<file path="src/rtl/stream_siso_iter_ctrl.sv">
// Turbo iteration controller: hard decisions on SISO output, early stop on a stable full iteration, bit readout.
// Optional STREAM_SISO_ITER_CTRL_STATS_EN adds last_mismatch / total_half_iters outputs.
module stream_siso_iter_ctrl #(
  parameter int unsigned BITS            = 16,
  parameter int unsigned BITS_PER_SYMBOL = 2,
  parameter int unsigned DECISION_INDEX  = 1,
  parameter int unsigned SYMBOLS         = 10,
  parameter int unsigned MAX_ITER        = 8,
  parameter int unsigned MIN_ITER        = 2
) (
  input  logic                                 clk,
  input  logic                                 rst,
  input  logic                                 start,
  input  logic                                 in_valid,
  input  logic [BITS_PER_SYMBOL-1:0][BITS-1:0] llr_in,
  output logic                                 busy,
  output logic                                 half_iter,
  output logic [7:0]                           iter_count,
  output logic                                 converged,
  output logic                                 out_valid,
  input  logic                                 out_ready,
  output logic                                 result,
  output logic                                 out_last,
  output logic                                 done
`ifdef STREAM_SISO_ITER_CTRL_STATS_EN
  ,
  output logic [7:0]                           last_mismatch,
  output logic [9:0]                           total_half_iters
`endif
);

  localparam int unsigned SW = (SYMBOLS > 1) ? $clog2(SYMBOLS) : 1;
  localparam logic [SW-1:0] LAST_SYM = SW'(SYMBOLS - 1);

  typedef enum logic [1:0] {IDLE, RUN, READOUT} state_e;

  state_e             state_q, state_d;
  logic               half_iter_q, half_iter_d;
  logic [7:0]         iter_count_q, iter_count_d;
  logic               converged_q, converged_d;
  logic [SW-1:0]      sym_q, sym_d;
  logic [7:0]         mism_q, mism_d;
  logic [SYMBOLS-1:0] dec_buf_q, dec_buf_d;
  logic               out_valid_q, out_valid_d;
  logic [SW-1:0]      rd_q, rd_d;
  logic               done_q, done_d;

`ifdef STREAM_SISO_ITER_CTRL_STATS_EN
  logic [7:0]         last_mism_q, last_mism_d;
  logic [9:0]         total_q, total_d;
`endif

  logic       dec;
  logic       mis_now;
  logic       blk_end;
  logic [7:0] mism_inc;
  logic [7:0] iter_next;
  logic       llr_unused;

  // Only the sign of the selected LLR matters; a zero word decodes as 1.
  assign dec        = ~llr_in[DECISION_INDEX][BITS-1];
  assign llr_unused = ^llr_in;

  always_comb begin
    state_d      = state_q;
    half_iter_d  = half_iter_q;
    iter_count_d = iter_count_q;
    converged_d  = converged_q;
    sym_d        = sym_q;
    mism_d       = mism_q;
    dec_buf_d    = dec_buf_q;
    out_valid_d  = out_valid_q;
    rd_d         = rd_q;
    done_d       = 1'b0;
    mis_now      = 1'b0;
    blk_end      = 1'b0;
    mism_inc     = mism_q;
    iter_next    = iter_count_q + 8'd1;
`ifdef STREAM_SISO_ITER_CTRL_STATS_EN
    last_mism_d  = last_mism_q;
    total_d      = total_q;
`endif

    unique case (state_q)
      IDLE: ;
      RUN: begin
        if (in_valid) begin
          blk_end = (sym_q == LAST_SYM);
          sym_d   = blk_end ? '0 : sym_q + 1'b1;
          if (half_iter_q) begin
            // Stale buffer contents from an aborted codeword are masked until iteration 1 is stored.
            mis_now = (iter_count_q != 8'd0) && (dec != dec_buf_q[sym_q]);
            if (mis_now && (mism_q != 8'hFF)) mism_inc = mism_q + 8'd1;
            mism_d           = mism_inc;
            dec_buf_d[sym_q] = dec;
            if (blk_end) begin
              iter_count_d = iter_next;
`ifdef STREAM_SISO_ITER_CTRL_STATS_EN
              last_mism_d = mism_inc;
`endif
              if ((iter_next >= 8'(MIN_ITER)) && (mism_inc == 8'd0)) begin
                converged_d = 1'b1;
                state_d     = READOUT;
                out_valid_d = 1'b1;
                rd_d        = '0;
              end else if (iter_next == 8'(MAX_ITER)) begin
                converged_d = 1'b0;
                state_d     = READOUT;
                out_valid_d = 1'b1;
                rd_d        = '0;
              end else begin
                half_iter_d = 1'b0;
                mism_d      = '0;
              end
            end
          end else if (blk_end) begin
            half_iter_d = 1'b1;
          end
`ifdef STREAM_SISO_ITER_CTRL_STATS_EN
          if (blk_end) total_d = total_q + 10'd1;
`endif
        end
      end
      READOUT: begin
        if (out_valid_q && out_ready) begin
          if (rd_q == LAST_SYM) begin
            out_valid_d = 1'b0;
            done_d      = 1'b1;
            state_d     = IDLE;
          end else begin
            rd_d = rd_q + 1'b1;
          end
        end
      end
      default: state_d = IDLE;
    endcase

    // start overrides everything above, including a coincident block end or final transfer.
    if (start) begin
      state_d      = RUN;
      half_iter_d  = 1'b0;
      iter_count_d = '0;
      converged_d  = 1'b0;
      sym_d        = '0;
      mism_d       = '0;
      out_valid_d  = 1'b0;
      rd_d         = '0;
      done_d       = 1'b0;
`ifdef STREAM_SISO_ITER_CTRL_STATS_EN
      last_mism_d  = '0;
      total_d      = '0;
`endif
    end
  end

  always_ff @(posedge clk) begin
    if (rst) begin
      state_q      <= IDLE;
      half_iter_q  <= 1'b0;
      iter_count_q <= '0;
      converged_q  <= 1'b0;
      sym_q        <= '0;
      mism_q       <= '0;
      dec_buf_q    <= '0;
      out_valid_q  <= 1'b0;
      rd_q         <= '0;
      done_q       <= 1'b0;
`ifdef STREAM_SISO_ITER_CTRL_STATS_EN
      last_mism_q  <= '0;
      total_q      <= '0;
`endif
    end else begin
      state_q      <= state_d;
      half_iter_q  <= half_iter_d;
      iter_count_q <= iter_count_d;
      converged_q  <= converged_d;
      sym_q        <= sym_d;
      mism_q       <= mism_d;
      dec_buf_q    <= dec_buf_d;
      out_valid_q  <= out_valid_d;
      rd_q         <= rd_d;
      done_q       <= done_d;
`ifdef STREAM_SISO_ITER_CTRL_STATS_EN
      last_mism_q  <= last_mism_d;
      total_q      <= total_d;
`endif
    end
  end

  assign busy       = (state_q != IDLE);
  assign half_iter  = half_iter_q;
  assign iter_count = iter_count_q;
  assign converged  = converged_q;
  assign out_valid  = out_valid_q;
  assign result     = out_valid_q & dec_buf_q[rd_q];
  assign out_last   = out_valid_q & (rd_q == LAST_SYM);
  assign done       = done_q;
`ifdef STREAM_SISO_ITER_CTRL_STATS_EN
  assign last_mismatch    = last_mism_q;
  assign total_half_iters = total_q;
`endif

endmodule

</file>
<file path="config.mk">
export PLATFORM = asap7
export DESIGN_NAME = stream_siso_iter_ctrl
export DESIGN_NICKNAME = d
export VERILOG_FILES = /design/src/rtl/stream_siso_iter_ctrl.sv
export SDC_FILE = /design/constraint.sdc
export NUM_CORES = 1
export LEC_CHECK = 0
export ABC_AREA = 1
export BUFFER_PORTS_ARGS = -buffer_cell BUFx2_ASAP7_75t_R
export CAP_MARGIN = 20
export CORE_ASPECT_RATIO = 1.1
export CORE_UTILIZATION = 55
export CORNER = TC
export DETAILED_ROUTE_END_ITERATION = 12
export PLACE_DENSITY = 0.79
export SLEW_MARGIN = 40
export SYNTH_ARGS = -nofsm -noshare
export SYNTH_HDL_FRONTEND = slang
export SYNTH_SLANG_ARGS = --single-unit
</file>
<file path="constraint.sdc">
# times in ps, capacitances in fF
create_clock -name clk -period 650 [get_ports clk]
set_clock_uncertainty 20 [all_clocks]
set_input_delay 130 -clock clk [delete_from_list [all_inputs] [get_ports clk]]
set_output_delay 130 -clock clk [all_outputs]
set_load 0.5 [all_outputs]
</file>
## After elaboration in Yosys (flattened, before gate mapping)

Cells that the tools add are included.

- Register bits after elaboration: 40
- Output and inout port bits: 15
- Logic and storage cells: 115
- Input port bits: 37

- Add/sub/neg operators: 4
- Eq/ne operators: 21
- Reductions and logical operators: 21
- Bitwise logic cells: 6
- $lt $le $gt $ge: 4
- Mux-type cells: 48

Operator list:

| operator | number |
|---|---|
| 2-to-1 mux 8 bit | 7 |
| 2-to-1 mux 4 bit | 8 |
| AND reduction 7 bit | 4 |
| 2-to-1 mux 1 bit | 19 |
| inequality test 3 bit, second input constant | 6 |
| adder 8 x 1 -> 8 bit, second input constant | 2 |
| 2-to-1 mux 2 bit | 7 |
| inequality test 2 bit, second input constant | 7 |
| bitwise mux 10 bit | 1 |
| < comparator 4 x 5 -> 1 bit, second input constant | 2 |
| adder 4 x 1 -> 4 bit, second input constant | 2 |
| binary-select mux 1 bit (select 4 bit) | 2 |
| == test 4 bit, second input constant | 2 |
| == test 8 x 4 -> 1 bit, second input constant | 1 |
| greater-or-equal comparator 8 x 2 -> 1 bit, second input constant | 1 |
| zero test 8 bit | 1 |
| inequality test 8 bit, second input constant | 1 |
| case mux 4 bit (2 select lines) | 1 |
| nonzero test 8 bit | 1 |
| case mux 2 bit (3 select lines) | 1 |
| nonzero test 2 bit | 3 |
| logical AND 1 bit | 5 |
| AND reduction 5 bit | 1 |
| demux 1 bit (select 4 bit) | 1 |
| 14 further kinds | 18 |

## Logic depth before layout (Yosys ltp)

Gate-level depths: netlist (run 1).

- Depth in word-level cells: 17
- Gate-level depth with buffers: 17
- Mapped depth without buffers: 16

## Worst setup path after synthesis (run 1)

No wires, ideal clock.

- Kind: reg2reg
- Start: register mism_q[0]
- End: register rd_q[1]
- Cell stages (with the launch flop): 17
- Clock period less this slack: 444.4 ps
- Path slack: 205.6 ps
- Setup time: 21.5 ps
- Data required time: 608.5 ps
- Arrival time: 402.9 ps
- Path buffers: 0
- Cell sequence: DFFHQNx1 NOR2x2 NAND2x2 NOR2x2 NAND2x2 NOR2x2 AND3x2 INVx1 NAND2x2 NAND2x2 NAND2x2 NOR2x1 NAND2x2 OAI21x1 OAI21x1 OAI21x1 AOI21x1

- Word-level cells in the longest chain between the ends: 13
- Elaborated cells on any way between the ends: 16
- Classes of those cells: add/sub: 1; eq/ne: 2; mux: 9; reduce/logical: 4

RTL lines:

| what | line | RTL |
|---|---|---|
| from (decl) | 42 | `logic [7:0] mism_q, mism_d;` |
| from (signal assigned) | 178 | `mism_q <= mism_d;` |
| branches (longest 2 deep; another with adder 8 x 1 -> 8 bit) | n/a |  |
| 2-to-1 mux 8 bit * | 93 | `if (mis_now && (mism_q != 8'hFF)) mism_inc = mism_q + 8'd1;` |
| 2-to-1 mux 8 bit * | 90 | `if (half_iter_q) begin` |
| 2-to-1 mux 8 bit * | 87 | `if (in_valid) begin` |
| 2-to-1 mux 8 bit * | 84 | `unique case (state_q)` |
| zero test 8 bit * | 101 | `if ((iter_next >= 8'(MIN_ITER)) && (mism_inc == 8'd0)) begin` |
| logical AND 1 bit * | 101 |  |
| 2-to-1 mux 4 bit | 101 |  |
| 2-to-1 mux 4 bit | 96 | `if (blk_end) begin` |
| 2-to-1 mux 4 bit | 90 |  |
| 2-to-1 mux 4 bit | 87 |  |
| case mux 4 bit (2 select lines) | 84 |  |
| to (signal assigned) | 181 | `rd_q <= rd_d;` |
| to (decl) | 45 | `logic [SW-1:0] rd_q, rd_d;` |

Mark *: on every way between the ends. The select of a mux whose other input is x is not followed.
A chain may end at the register's enable or synchronous reset.

## Worst setup path in the final report (run 1)

- Start: register sym_q[0]
- End: register rd_q[1]

- Word-level cells in the longest chain between the ends: 16
- Elaborated cells on any way between the ends: 20
- Classes of those cells: eq/ne: 4; mux: 11; reduce/logical: 5

RTL lines:

| what | line | RTL |
|---|---|---|
| from (decl) | 41 | `logic [SW-1:0] sym_q, sym_d;` |
| from (signal assigned) | 177 | `sym_q <= sym_d;` |
| binary-select mux 1 bit (select 4 bit) | 92 | `mis_now = (iter_count_q != 8'd0) && (dec != dec_buf_q[sym_q]);` |
| 2-to-1 mux 1 bit (not written as such) | 92 |  |
| inequality test 1 bit | 92 |  |
| logical AND 1 bit | 92 |  |
| logical AND 1 bit | 93 |  |
| 2-to-1 mux 8 bit | 93 |  |
| 2-to-1 mux 8 bit | 90 |  |
| 2-to-1 mux 8 bit | 87 |  |
| 2-to-1 mux 8 bit | 84 |  |
| zero test 8 bit | 101 |  |
| logical AND 1 bit | 101 |  |
| 2-to-1 mux 4 bit | 101 |  |
| 2-to-1 mux 4 bit | 96 |  |
| 2-to-1 mux 4 bit | 90 |  |
| 2-to-1 mux 4 bit | 87 |  |
| case mux 4 bit (2 select lines) | 84 |  |

Parallel ways exist; a longest one is shown, timed or not. The select of a mux whose other input is x is not followed.

==> flow_results.org, run 1 <==
** Power
- Across the VDD grid, the largest voltage drop is ~1.2 mV.
- Int Pwr :: 0.0000990 W
- Switching part of the total :: approximately 26%
- Net switching power of the design :: 0.0000348 W
- Power per cell area :: 2760 nW/um2
- Clock network fraction of design power :: ~40%
- For this design the static power due to leakage is between 40 and 50 nW.
- Combinational cells account for 5.6% of the total power.
- Reg power frac :: between 50% and 60%

** Critical path
- In this run the critical register-to-register path is launched from sym_q[0]$_SDFFE_PP0P_.
- Of all nets on the critical path, the largest fanout is 8.
- CP required :: between 600 and 700 ps
- STA classifies the critical path startpoint as a flop.
- The critical path is of the reg -> reg type.
- Worst Setup End Kind :: flop
- At the worst endpoint, the arrival time is approximately 560 ps.
- In this design, the stage delay of the slowest critical-path cell is between 100 and 150 ps.
- Reg-to-Reg End :: rd_q[1]$_SDFFE_PP0P_
- Max stage delay cell, worst path :: DFFHQNx1
- Minimum setup slack among reg-to-reg paths :: 112 ps
- Among the stages of the critical path, the cell type that occurs most often is OAI21x1.
- Traced cell by cell, the critical path runs through NAND2x2 > INVx4 > NAND3x1 > NAND2x1 > NOR2x2 > NAND3x1 > AOI21x1 > NAND2x2 > OAI21x1 > NOR2x2 > NAND2x2 > OAI21x1 > OAI21x1 > OAI21x1 > AOI21x1.
- Start point of the critical path :: sym_q[0]$_SDFFE_PP0P_
- The most critical setup path has its endpoint at rd_q[1]$_SDFFE_PP0P_.
- For the worst flop-to-flop path, the logic depth is 15.

** Timing
- For the pin with the worst max-slew slack, the measured transition is about 140 ps.
- Number of hold violations in the final report :: 0
- The number of pins with negative max-slew slack in the final report came to 0.
- RSZ-0062 raised after global routing :: no
- In the finished design, the share of the clock period the worst path needs comes to just over 80%.
- Adding up every negative setup slack in the final design gives 0 ps.
- Measured against its own limit, the worst slew margin works out to between 50% and 60%.
- After layout, the minimum clock period comes to between 500 and 600 ps.
- Maximum frequency from static timing analysis :: around 1900 MHz
- Final count of negative-setup-slack endpoints :: 0

** Floorplanning
- Initial core utilization :: 57.2%
- 52 I/O pins were placed.
- From left edge to right edge, the die measures 10.6 um.
- The floorplan has 34 rows.
- Standard cell core area :: 78.8 um2
- The die covers 122 um2.
- Height of the die :: approximately 11 um

** Yosys
- The synthesized design devotes to its leading area cell type about a quarter of total area.
- Yosys attributes the largest share of cell area to DFFHQNx1 (26%), NAND2x1 (8.7%), AOI21x1 (8.5%).
- After synthesis, the share of flip-flops with an asynchronous set or reset is 0%.
- Total of warnings raised by yosys :: 1
- Mean instance size in the synthesized netlist :: ~0.12 um2
- Syn_nets :: approximately 420
- In this run, synthesis produced a sequential element count of 40.
- INVx1 is the most common cell in the netlist.
- Library cell occupying the most area in the post-synthesis netlist :: DFFHQNx1
- The commonest cells after synthesis are INVx1 (56), NAND2x1 (45), DFFHQNx1 (40).
- After synthesis, the netlist uses 32 different library cells.
- The cell area that synthesis handed to floorplanning was 45.1 um2.
- Post-synth top flop :: DFFHQNx1
- Of the synthesized area, sequential elements account for 25.9%.
- Synthesis produced 380 cells.

** Flow run
- Across the run, the number of max-cap violations was 0.

** Min path
- Class of the worst hold path :: reg -> reg

** Clock tree
- In this run the deepest clock path goes through 2 buffers.
- Buffers inserted to repair hold after CTS numbered 0.
- Post-CTS clock slew at the launch and capture registers of the worst setup and hold paths :: 44 ps
- After clock tree synthesis, the setup repair step added 0 buffers.
- TritonCTS clock tree :: done
- The tree is rooted in a BUFx2.
- The H-tree generated during clock tree synthesis spans 2 levels.
- The number of clock buffers added by TritonCTS is 5.
- Clock latency on the worst-skew pair :: roughly 58 ps
- For this design, the sink count on the clock tree is 40.
- Post-CTS repair changed the size of 0 cells.

** Placed design
- At the end of routability-driven placement, the weighted congestion stood at ~0.53.
- Counting tap cells, the placed design contains a total of ~460 instances.
- In this run the tool buffered the top-level ports with 20 buffer cells.
- Placed wire-length estimate after detailed placement :: slightly above 600 um

** Global route
- Entering global routing, the biggest net connects 19 pins.
- In the global route stage, overall resource usage came out at ~8.3%.
- Number of global-route vias before repair :: 3,048
- Wire length of the first global-routing pass :: about 1.3 mm
- Global-route congestion overflow total :: 0

** Final layout
- Post-synthesis to final-layout area growth :: 7.56%
- # nets final :: between 400 and 500
- Number of cells in the finished layout apart from fillers :: approximately 470
- Inserted Diodes :: 0
- Counting the fill cells in the layout gives 440.
- In the final layout, the share of cells above drive strength 1 is about a quarter.

** Detailed routing
- Via total after detailed routing :: roughly 3.1k
- For this block, the initial DRC count from the detailed router was between 50 and 60.
- DR vias/cell :: 6.61
- WL final :: roughly 800 um
- Number of remaining DRC errors :: 0
- Number of antenna-violating nets in the routed design :: 0
- Routed WL per cell :: around 1.7 um
- Length of the first detailed-routing pass in iterations :: 3

** Outcome
- Status :: complete, no violations
worst min path at each step:
stage                                 from                      to  slack [ps]  cells past startpoint
finish               sym_q[3]$_SDFFE_PP0P_   sym_q[3]$_SDFFE_PP0P_          44                      1
global route         sym_q[3]$_SDFFE_PP0P_   sym_q[3]$_SDFFE_PP0P_          47                      1
CTS                  sym_q[3]$_SDFFE_PP0P_   sym_q[3]$_SDFFE_PP0P_          45                      1
detailed placement   sym_q[3]$_SDFFE_PP0P_   sym_q[3]$_SDFFE_PP0P_          46                      1
global placement    mism_q[4]$_SDFFE_PP0P_  mism_q[4]$_SDFFE_PP0P_          46                      2
floorplan            sym_q[3]$_SDFFE_PP0P_   sym_q[3]$_SDFFE_PP0P_          43                      1
metal layers:
metal / wire length (um) / up-vias / GRT usage (%)
M1: - / 1279 / -
M2: 300 / 1645 / 18.0
M3: 412 / 135 / 17.6
M4: 56 / 29 / 2.38
M5: 28 / 0 / 2.61
M6: 0 / 0 / 0
M7: 0 / - / 0
metrics by stage:
step | power (W) | worst slack [ps] | hold WS, ps | utilization, % | cell area [um2]
floorplan | 0.0000824 | 206 | 43.2 | - | 45.1
detailed placement | 0.0000837 | 126 | 46.2 | 60.3 | 47.5
global route | 0.000136 | 93.1 | 46.9 | 61.6 | 48.5
global placement | 0.0000836 | 132 | 45.9 | 60.3 | 47.5
CTS | 0.000134 | 115 | 44.6 | 61.6 | 48.5
finish | 0.000134 | 112 | 44.4 | 61.6 | 48.5
cell families after synthesis:
group                  share of synthesized area [%]
buffers and inverters                           8.73
AO/OA/AOI/OAI                                   27.0
XOR/XNOR                                        4.27
AND/OR/NAND/NOR                                 34.1
flip-flops                                      25.9
power by group through the flow:
stage | clock (W) | combinational [W] | sequential [W]
6_report | 0.0000536 | 0.00000747 | 0.0000728
5_1_grt | 0.0000554 | 0.00000785 | 0.0000728
4_1_cts | 0.0000533 | 0.00000750 | 0.0000728
3_5_place_dp | 0 | 0.00000749 | 0.0000762
3_3_place_gp | 0 | 0.00000740 | 0.0000762
2_1_floorplan | 0 | 0.00000647 | 0.0000759
flip-flops by register name, summed over array words and instances (netlist names):
signal      flops
rd_q            4
half_iter       1
converged       1
done            1
sym_q           4
mism_q          8
iter_count      8
out_valid       1
state_q         2
dec_buf_q      10
critical path: cells and delay by family, from the launching register on:
| kind | cells | cell delay, ps |
|---|---|---|
| AND/OR/NAND/NOR | 8 | 181 |
| AO/OA/AOI/OAI | 6 | 180 |
| flip-flops | 1 | 114 |
| buffers and inverters | 1 | 20 |
layout by cell type (no fill, tap or decap):
cell type,count
OAI22x1,1
OR4x1,1
XOR2x2,11
NAND3x1,13
AND4x1,3
NOR3x1,4
BUFx2,25
INVx1,55
INVx6,1
AOI221x1,2
INVx8,1
OAI21x1,21
INVx4,1
AOI21x1,33
BUFx24,1
AO21x1,24
OA211x2,9
NAND2x1,45
DFFHQNx1,40
NOR2x1,32
AND2x2,14
AOI211x1,1
INVx5,1
AND3x1,16
AO221x1,2
NOR2x2,8
INVx2,3
OR3x1,2
OA21x2,14
AOI22x1,2
INVx3,1
XNOR2x2,1
AND3x2,1
NAND2x2,10
layout make-up:
cell class                 instances  area [um2]  share of cell area (%)
multi-input combinational        270        29.5                    60.8
sequential                        40        11.7                    24.0
inverter                          61        2.92                    6.01
tap                               68        1.98                    4.09
timing repair buffer              20        1.46                    3.00
clock buffer                       6       0.802                    1.65
clock inverter                     2       0.190                   0.391
(Power assumes the default switching activity.)
==> inputs of run 2 (changes only) <==
--- a/config.mk
+++ b/config.mk
@@ -5,14 +5,14 @@
 export SDC_FILE = /design/constraint.sdc
 export NUM_CORES = 1
 export LEC_CHECK = 0
-export ABC_AREA = 1
+export ABC_AREA = 0
 export BUFFER_PORTS_ARGS = -buffer_cell BUFx2_ASAP7_75t_R
 export CAP_MARGIN = 20
 export CORE_ASPECT_RATIO = 1.1
 export CORE_UTILIZATION = 55
 export CORNER = TC
 export DETAILED_ROUTE_END_ITERATION = 12
-export PLACE_DENSITY = 0.79
+export PLACE_DENSITY = 0.8
 export SLEW_MARGIN = 40
 export SYNTH_ARGS = -nofsm -noshare
 export SYNTH_HDL_FRONTEND = slang
==> constraint.sdc (replaced) <==
# times in ps, capacitances in fF
create_clock -name clk -period 520 [get_ports clk]
set_clock_uncertainty 20 [all_clocks]
set_input_delay 104 -clock clk [delete_from_list [all_inputs] [get_ports clk]]
set_output_delay 104 -clock clk [all_outputs]
set_load 0.5 [all_outputs]
==> run 2 against run 1 <==
  * Power grew 9.4%
  * Final area shrank 17%
  * Synthesized cell count shrank 17%
  * Global-route usage shrank 0.79 points
  * Cell count shrank 15%
  * Sequential cell count is the same
  * Area after synthesis shrank 17%
  * Setup slack lost 80 ps
  * Via count shrank 12%
  * Non-clock buffer count grew 7
  * Combinational power shrank 4.8%
  * Critical path type unchanged
  * Largest cell class unchanged
  * Largest power group unchanged
  * Highest routed layer unchanged
==> flow_results.org, run 2 <==
** Outcome
- Status :: complete, no violations

** Final layout
- Fraction of final layout cells sized beyond drive strength 1 :: between 30% and 40%
- For this run, the post-layout net count is 371.
- Inserted Diodes :: 0
- Fill cell total of the finished layout :: approximately 390
- In the layout the commonest cells are DFFHQNx1 (40), INVx1 (38), NAND2x1 (30).
- Most common cell after layout, fill and taps aside :: DFFHQNx1
- From synthesis to final layout, the design area changed by 7.79%.
- More flip-flops sit in one register than any other, and that register is dec_buf_q.
- Number of cells in the finished layout apart from fillers :: just under 400
- The register with the most flip-flops in the layout has 10 of them.

** Placed design
- PortBufs :: 20
- Routability congestion estimate from global placement :: 0.571
- Counting tap cells, the placed design contains a total of ~390 instances.
- Placed wire-length estimate after detailed placement :: about 480 um

** Clock tree
- Total of hold buffers inserted after clock tree synthesis :: 0
- CTS H-Tree Depth :: 2
- Clock-pin slew was measured on the worst setup and hold paths at about 36 ps.
- Clock tree sinks :: 40
- Clock Path Buffers :: 2
- The number of gates resized after CTS was 0.
- In this run, CTS created clock tree buffers numbering 5.
- Root buffer cell :: BUFx2
- In this run the post-CTS setup repair buffer count came out at 0.
- Clock latency on the worst-skew pair :: around 53 ps
- TritonCTS clock tree :: done

** Flow run
- Across the run, the number of max-cap violations was 0.

** Timing
- Maximum frequency from static timing analysis :: around 2000 MHz
- Number of hold violations in the final report :: 0
- At the pin with the least slew margin, the transition time is between 100 and 150 ps.
- Final critical-path share of the clock period :: between 90% and 100%
- Setup repair after global routing left no endpoint under its margin.
- Summed over all failing endpoints, the final setup total negative slack is 0 ps.
- After layout, the minimum clock period comes to ~490 ps.
- Measured against its own limit, the worst slew margin works out to about three fifths.
- Number of pins exceeding their max-slew limit in the final report :: 0
- Final count of negative-setup-slack endpoints :: 0
- Worst hold slack :: 42.9 ps

** Critical path
- The worst setup path is launched from a flop.
- Number of buffers and inverters on the critical path :: 2
- Dominant cell type by count on the critical path :: AO221x1
- Worst Path Class, Setup :: reg -> reg
- Worst Setup End Kind :: flop
- Grouping stages by cell kind, the critical path spends the most delay in compound AO/OA/AOI/OAI gates.
- The signal on the critical path passes through INVx3 > AND2x2 > AO32x1 > OA21x2 > OR3x1 > AO221x1 > OR2x2 > AO221x1 > BUFx3 > AO21x1 > AO33x2.
- Max stage delay cell, worst path :: DFFHQNx1
- In this run the worst path has a maximum fanout of 11.
- The largest single stage delay on the critical path is 99 ps.
- At the worst endpoint, the required time is about 550 ps.
- Endpoint arrival time on the critical path :: about 520 ps

** Yosys
- Counting every net in the synthesized netlist gives 353.
- After synthesis, the share of flip-flops with an asynchronous set or reset is 0%.
- Most instantiated library cell after synthesis :: DFFHQNx1
- For this run, the number of Yosys warnings is 1.
- Sorting the synthesized cells by area gives the leading types as DFFHQNx1 (31%), NAND2x1 (7.0%), AO21x1 (5.9%).
- Sequential elements use 31.3% of the synthesized area.
- In the synthesized netlist, the number of instances is roughly 320.
- After synthesis the netlist holds a flip-flop and latch count of 40.
- Area fraction of the dominant cell type after synthesis :: 31.3%
- Summing every instance area after synthesis gives around 37 um2.
- In this run, distinct cell masters in the synthesized netlist total 37.
- Each instance of the synthesized netlist takes up on average ~0.12 um2.
- The biggest area contributor in the post-synthesis netlist is DFFHQNx1.
- Most frequent cells after synthesis :: DFFHQNx1 (40), INVx1 (38), NAND2x1 (30)
- Post-synth top flop :: DFFHQNx1

** Detailed routing
- Number of remaining DRC errors :: 0
- Drt first-iter violations :: 28
- The routed design has roughly 630 um of wire.
- DR WL M4 :: between 30 and 40 um
- The detailed router put a total of 251 um of wire on M2.
- Routed WL per cell :: ~1.6 um
- Using the TritonRoute via totals, the vias-per-cell ratio works out to 6.83.
- Summing over every cut layer, the via total after detailed routing is roughly 2.7k.
- After detailed routing, the M3 layer carries 321 um of wire.
- Uppermost routed layer :: M5
- Length of the first detailed-routing pass in iterations :: 2
- Once detail routing completed, the nets flagged for antenna violations numbered 0.

** Min path
- The worst hold path belongs to the class in -> reg.

** Global route
- Wire length of the first global-routing pass :: 1.06 mm
- Entering global routing, the biggest net connects 19 pins.
- Global-route congestion overflow total :: 0
- Number of global-route vias before repair :: 2,578
- Global-route usage over all layers :: 7.56%

** Floorplanning
- Initial core utilization :: a little under three fifths
- Area of the die :: 105 um2
- 52 I/O pins were placed.
- In this run the horizontal extent of the chip is 9.85 um.
- Standard cell core area :: 65.1 um2
- Height of the die :: approximately 11 um
- After floorplanning, the core was divided into 31 placement rows.

** Power
- Net switching is a little under a quarter of the power.
- Power spread over the standard cell area amounts to 3650 nW/um2.
- Of the total power, combinational logic draws under 10%.
- Net switching power of the design :: roughly 0.000034 W
- Of the total power, the clock network draws 33.0%.
- IR analysis of the VDD net gives a maximum drop of between 1 and 1.5 mV.
- Reg power frac :: between 60 and 70%
- Static leakage :: around 40 nW
- The internal portion of the total power is approximately 0.00011 W.
[run 2: cell types whose count changed in the layout (fill, tap and decap cells not counted), moves of 12 or more]
cell	before	now
NAND2x1	45	30
OR3x1	2	22
INVx1	55	38
OAI21x1	21	5
NAND3x1	13	1
AOI21x1	33	4
[run 2: final cells by class]
| cell class | count | area, um2 | share of cell area (%) |
|---|---|---|---|
| multi-input combinational | 219 | 22.1 | 55.0 |
| sequential | 40 | 11.7 | 29.0 |
| timing repair buffer | 27 | 2.07 | 5.16 |
| inverter | 41 | 1.87 | 4.65 |
| tap | 62 | 1.81 | 4.50 |
| clock buffer | 7 | 0.642 | 1.60 |
[run 2: stage by stage]
step | area [um2] | util, % | power (W) | setup slack [ps]
after global placement | 39.5 | 60.7 | 0.000102 | 36.5
final | 40.2 | 61.7 | 0.000147 | 32.0
after global routing | 40.2 | 61.7 | 0.000150 | 20.5
after detailed placement | 39.5 | 60.7 | 0.000102 | 35.2
after CTS | 40.2 | 61.7 | 0.000147 | 33.5
after floorplan | 37.3 | - | 0.000101 | 86.9
[run 2: logic make-up (layout without fill, tap and decap cells)]
kind of cell           after synthesis  after routing  share of synthesized area [%]
flip-flops                          40             40                           31.3
AO/OA/AOI/OAI                       71             71                           21.4
XOR/XNOR                             9              9                           3.87
AND/OR/NAND/NOR                    139            139                           34.0
buffers and inverters               57             75                           9.35
[run 2: final timing paths]
| path | from | endpoint | slack (ps) | cells past startpoint |
|---|---|---|---|---|
| worst min register to register | dec_buf_q[1]$_SDFFE_PP0P_ | dec_buf_q[1]$_SDFFE_PP0P_ | 47 | 1 |
| worst max register to register | sym_q[0]$_SDFFE_PP0P_ | out_valid$_SDFFE_PP0P_ | 32 | 11 |
| worst min-delay path | out_ready | done$_SDFF_PP0_ | 43 | 2 |
| worst max-delay path | sym_q[0]$_SDFFE_PP0P_ | out_valid$_SDFFE_PP0P_ | 32 | 11 |
[run 2: worst register-to-register path, stage by stage (launching register included)]
cell and delay [ps]:
DFFHQNx1 99, INVx3 24, AND2x2 27, AO32x1 29, OA21x2 26, OR3x1 37, AO221x1 61, OR2x2 41
AO221x1 37, BUFx3 26, AO21x1 23, AO33x2 37
[run 2: power groups by stage]
stage / clock (W) / combinational, W / sequential [W]
after floorplan: 0 / 0.00000639 / 0.0000949
after global placement: 0 / 0.00000702 / 0.0000952
after detailed placement: 0 / 0.00000704 / 0.0000952
after CTS: 0.0000489 / 0.00000707 / 0.0000910
after global routing: 0.0000515 / 0.00000748 / 0.0000910
final: 0.0000484 / 0.00000711 / 0.0000910
[run 2: routing by layer]
| metal | global-route usage [%] | up-vias |
|---|---|---|
| M7 | 0 | - |
| M6 | 0 | 0 |
| M5 | 2.70 | 0 |
| M4 | 1.62 | 18 |
| M3 | 16.2 | 90 |
| M2 | 15.9 | 1485 |
| M1 | - | 1112 |
==> inputs of run 3 (changes only) <==
--- a/config.mk
+++ b/config.mk
@@ -6,13 +6,13 @@
 export NUM_CORES = 1
 export LEC_CHECK = 0
 export ABC_AREA = 0
-export BUFFER_PORTS_ARGS = -buffer_cell BUFx2_ASAP7_75t_R
 export CAP_MARGIN = 20
 export CORE_ASPECT_RATIO = 1.1
-export CORE_UTILIZATION = 55
+export CORE_UTILIZATION = 63
 export CORNER = TC
 export DETAILED_ROUTE_END_ITERATION = 12
-export PLACE_DENSITY = 0.8
+export DONT_BUFFER_PORTS = 1
+export PLACE_DENSITY = 0.81
 export SLEW_MARGIN = 40
 export SYNTH_ARGS = -nofsm -noshare
 export SYNTH_HDL_FRONTEND = slang
==> run 3 against run 2 <==
  * Final area down 4.4%
  * Combinational power down 22%
  * Worst hold slack worse by 24 ps
  * Maximum frequency about the same
  * Clock power down 6.2%
  * Register-to-register slack about the same
  * Count of clock-buffer cells in the layout up 1
  * Cell count down 6.3%
  * Global-route usage up 0.98 points
==> flow_results.org, run 3 (same netlist as run 2, synthesis figures left out) <==
** Detailed routing
- WL final :: about 630 um
- Drt first-iter violations :: between 50 and 60
- In the routed layout, each cell is associated on average with a via count of just under 7.
- The count of nets left with antenna violations once routing finished came out at 0.
- Length of the first detailed-routing pass in iterations :: 3
- Routed WL per cell :: ~1.7 um
- The detailed router placed roughly 2.6k vias in this run.
- The routed design uses roughly 320 um of M3 wire.
- DR WL M4 :: between 40 and 50 um
- After detailed routing, the wire length on M2 is between 200 and 250 um.
- Number of remaining DRC errors :: 0

** Floorplanning
- The floorplan has 29 rows.
- Count of boundary I/O pins :: 52
- The floorplan step set the die height to 10.1 um.
- Standard cell core area :: about 57 um2
- Area of the die :: approximately 94 um2
- From left edge to right edge, the die measures slightly above 9 um.
- The initial utilization of the core area, before any placement, comes to 65.3%.

** Power
- Worst IR Drop VDD :: between 1 and 1.5 mV
- For this design the static power due to leakage is 37.3 nW.
- Power per cell area :: between 3000 and 4000 nW/um2

** Clock tree
- The H-tree was split into 2 levels.
- Counting every sink on the clock net gives 40.
- The clock reaches the later pin of the worst-skew pair after around 54 ps.
- Clock Path Buffers :: 2
- After clock tree synthesis, the repair step resized 0 gates.
- After clock tree synthesis, the clock-pin slew on the worst setup and hold paths is approximately 34 ps.
- Hold repair after CTS inserted 0 buffers.
- TritonCTS built the clock tree.
- Setup repair bufs after CTS :: 0
- Root buffer cell :: BUFx2
- Clock buffer count from CTS :: 5

** Global route
- For this run, the total global-route usage over all layers was measured as between 8 and 9%.
- Global-route congestion overflow total :: 0
- In the global route stage, M3 resource usage came out at between 10% and 20%.
- After global routing, the most crowded layer is M3.
- Number of global-route vias before repair :: ~2.4k
- Wire length of the first global-routing pass :: around 1.0 mm
- Maximum number of pins on one net before global-route repair :: 19
- M2 layer usage reported by global route :: 17.3%
- GR Util M4 :: 2.99%

** Critical path
- Together, buffers and inverters on the worst path number 1.
- Among cell families on the critical path, the largest total delay comes from compound AO/OA/AOI/OAI gates.
- The slowest stage of the critical path belongs to the cell DFFHQNx1.
- In this design, the stage delay of the slowest critical-path cell is between 90 and 100 ps.
- The worst setup path is launched from a flop.
- Peak fanout along the critical path :: 11
- Dominant cell type by count on the critical path :: AO221x1
- The worst setup path is of the reg -> reg kind.
- STA classifies the critical path endpoint as a flop.
- Endpoint arrival time on the critical path :: 509 ps
- CP required :: 541 ps
- The signal on the critical path passes through INVx3 > AND2x2 > AO32x1 > OA21x2 > OR3x1 > AO221x1 > OR2x2 > AO221x1 > AOI21x1 > AND3x2.

** Final layout
- The library cells used most frequently in the layout, excluding fill and tap cells, are DFFHQNx1 (40), INVx1 (38), NAND2x1 (30).
- Summing all flip-flop and latch instances after layout gives 11.7 um2.
- Largest register by flop count :: dec_buf_q
- Combined area of the multi-input logic cells :: ~22 um2
- Fill cells in the final layout number around 330.
- Inserted Diodes :: 0
- # nets final :: between 300 and 400
- Fraction of final layout cells sized beyond drive strength 1 :: between 20% and 30%
- The library cell used most frequently in the layout, excluding fill and tap cells, is DFFHQNx1.
- Post-synthesis to final-layout area growth :: 3.05%
- Post-layout util :: around 67%
- Largest register FFs :: 10

** Timing
- The count of final hold-check violations is 0.
- Final critical-path share of the clock period :: between 90 and 100%
- The routed design could run at a clock period as short as 488 ps.
- Final count of negative-setup-slack endpoints :: 0
- RSZ-0062 raised after global routing :: no
- The worst pin sits at a relative slew slack of 60.7%.
- Transition time at the pin with the least slew margin :: between 100 and 150 ps
- The number of pins with negative max-slew slack in the final report was 0.
- Fin Setup TNS :: 0 ps
- Maximum frequency from static timing analysis :: between 2000 and 2500 MHz

** Placed design
- Placed wire-length estimate after detailed placement :: roughly 470 um
- Input and output buffers added on the ports amount to 0.
- Routability congestion estimate from global placement :: 0.555

** Flow run
- # Max-Cap Violations :: 0

** Outcome
- Status :: complete, no violations

** Min path
- The min-delay analysis places its worst path in the category in -> reg.
-- run 3: changes by cell type in the layout (fill, tap and decap cells not counted), sizes merged --
cell  delta
BUF     -21
-- run 3: layer usage --
metal / vias to the layer above / share of wire, %
M1: 1069 / -
M2: 1385 / 37
M3: 91 / 52
M4: 27 / 7.4
M5: 0 / 4.0
M6: 0 / 0
M7: - / 0
-- run 3: layout make-up --
| class | count | share of cell area (%) |
|---|---|---|
| multi-input combinational | 219 | 57.6 |
| sequential | 40 | 30.4 |
| inverter | 41 | 4.86 |
| tap | 58 | 4.41 |
| clock buffer | 8 | 1.63 |
| timing repair buffer | 5 | 1.14 |
-- run 3: final timing paths --
check,slack (ps),cells past startpoint,endpoint,start
min reg2reg,46,1,dec_buf_q[1]$_SDFFE_PP0P_,dec_buf_q[1]$_SDFFE_PP0P_
max,32,10,mism_q[2]$_SDFFE_PP0P_,sym_q[0]$_SDFFE_PP0P_
max reg2reg,32,10,mism_q[2]$_SDFFE_PP0P_,sym_q[0]$_SDFFE_PP0P_
min,18,1,dec_buf_q[4]$_SDFFE_PP0P_,rst
-- run 3: through the flow --
step | total power [W] | hold slack (ps) | std cells | setup slack [ps] | area [um2]
3_3_place_gp | 0.000101 | 46.1 | 363 | 35.4 | 37.8
6_report | 0.000142 | 18.5 | 371 | 31.6 | 38.4
5_1_grt | 0.000145 | 15.9 | 371 | 18.5 | 38.4
3_5_place_dp | 0.000101 | 48.1 | 363 | 33.0 | 37.8
4_1_cts | 0.000143 | 16.6 | 371 | 30.2 | 38.4
2_1_floorplan | 0.000101 | 44.0 | 316 | 86.9 | 37.3
-- run 3: power breakdown --
| group | internal (W) | leakage, nW | switching [W] |
|---|---|---|---|
| Combinational | 0.00000190 | 27.9 | 0.00000360 |
| Sequential | 0.0000904 | 8.75 | 0.000000580 |
| Clock | 0.0000170 | 0.614 | 0.0000284 |
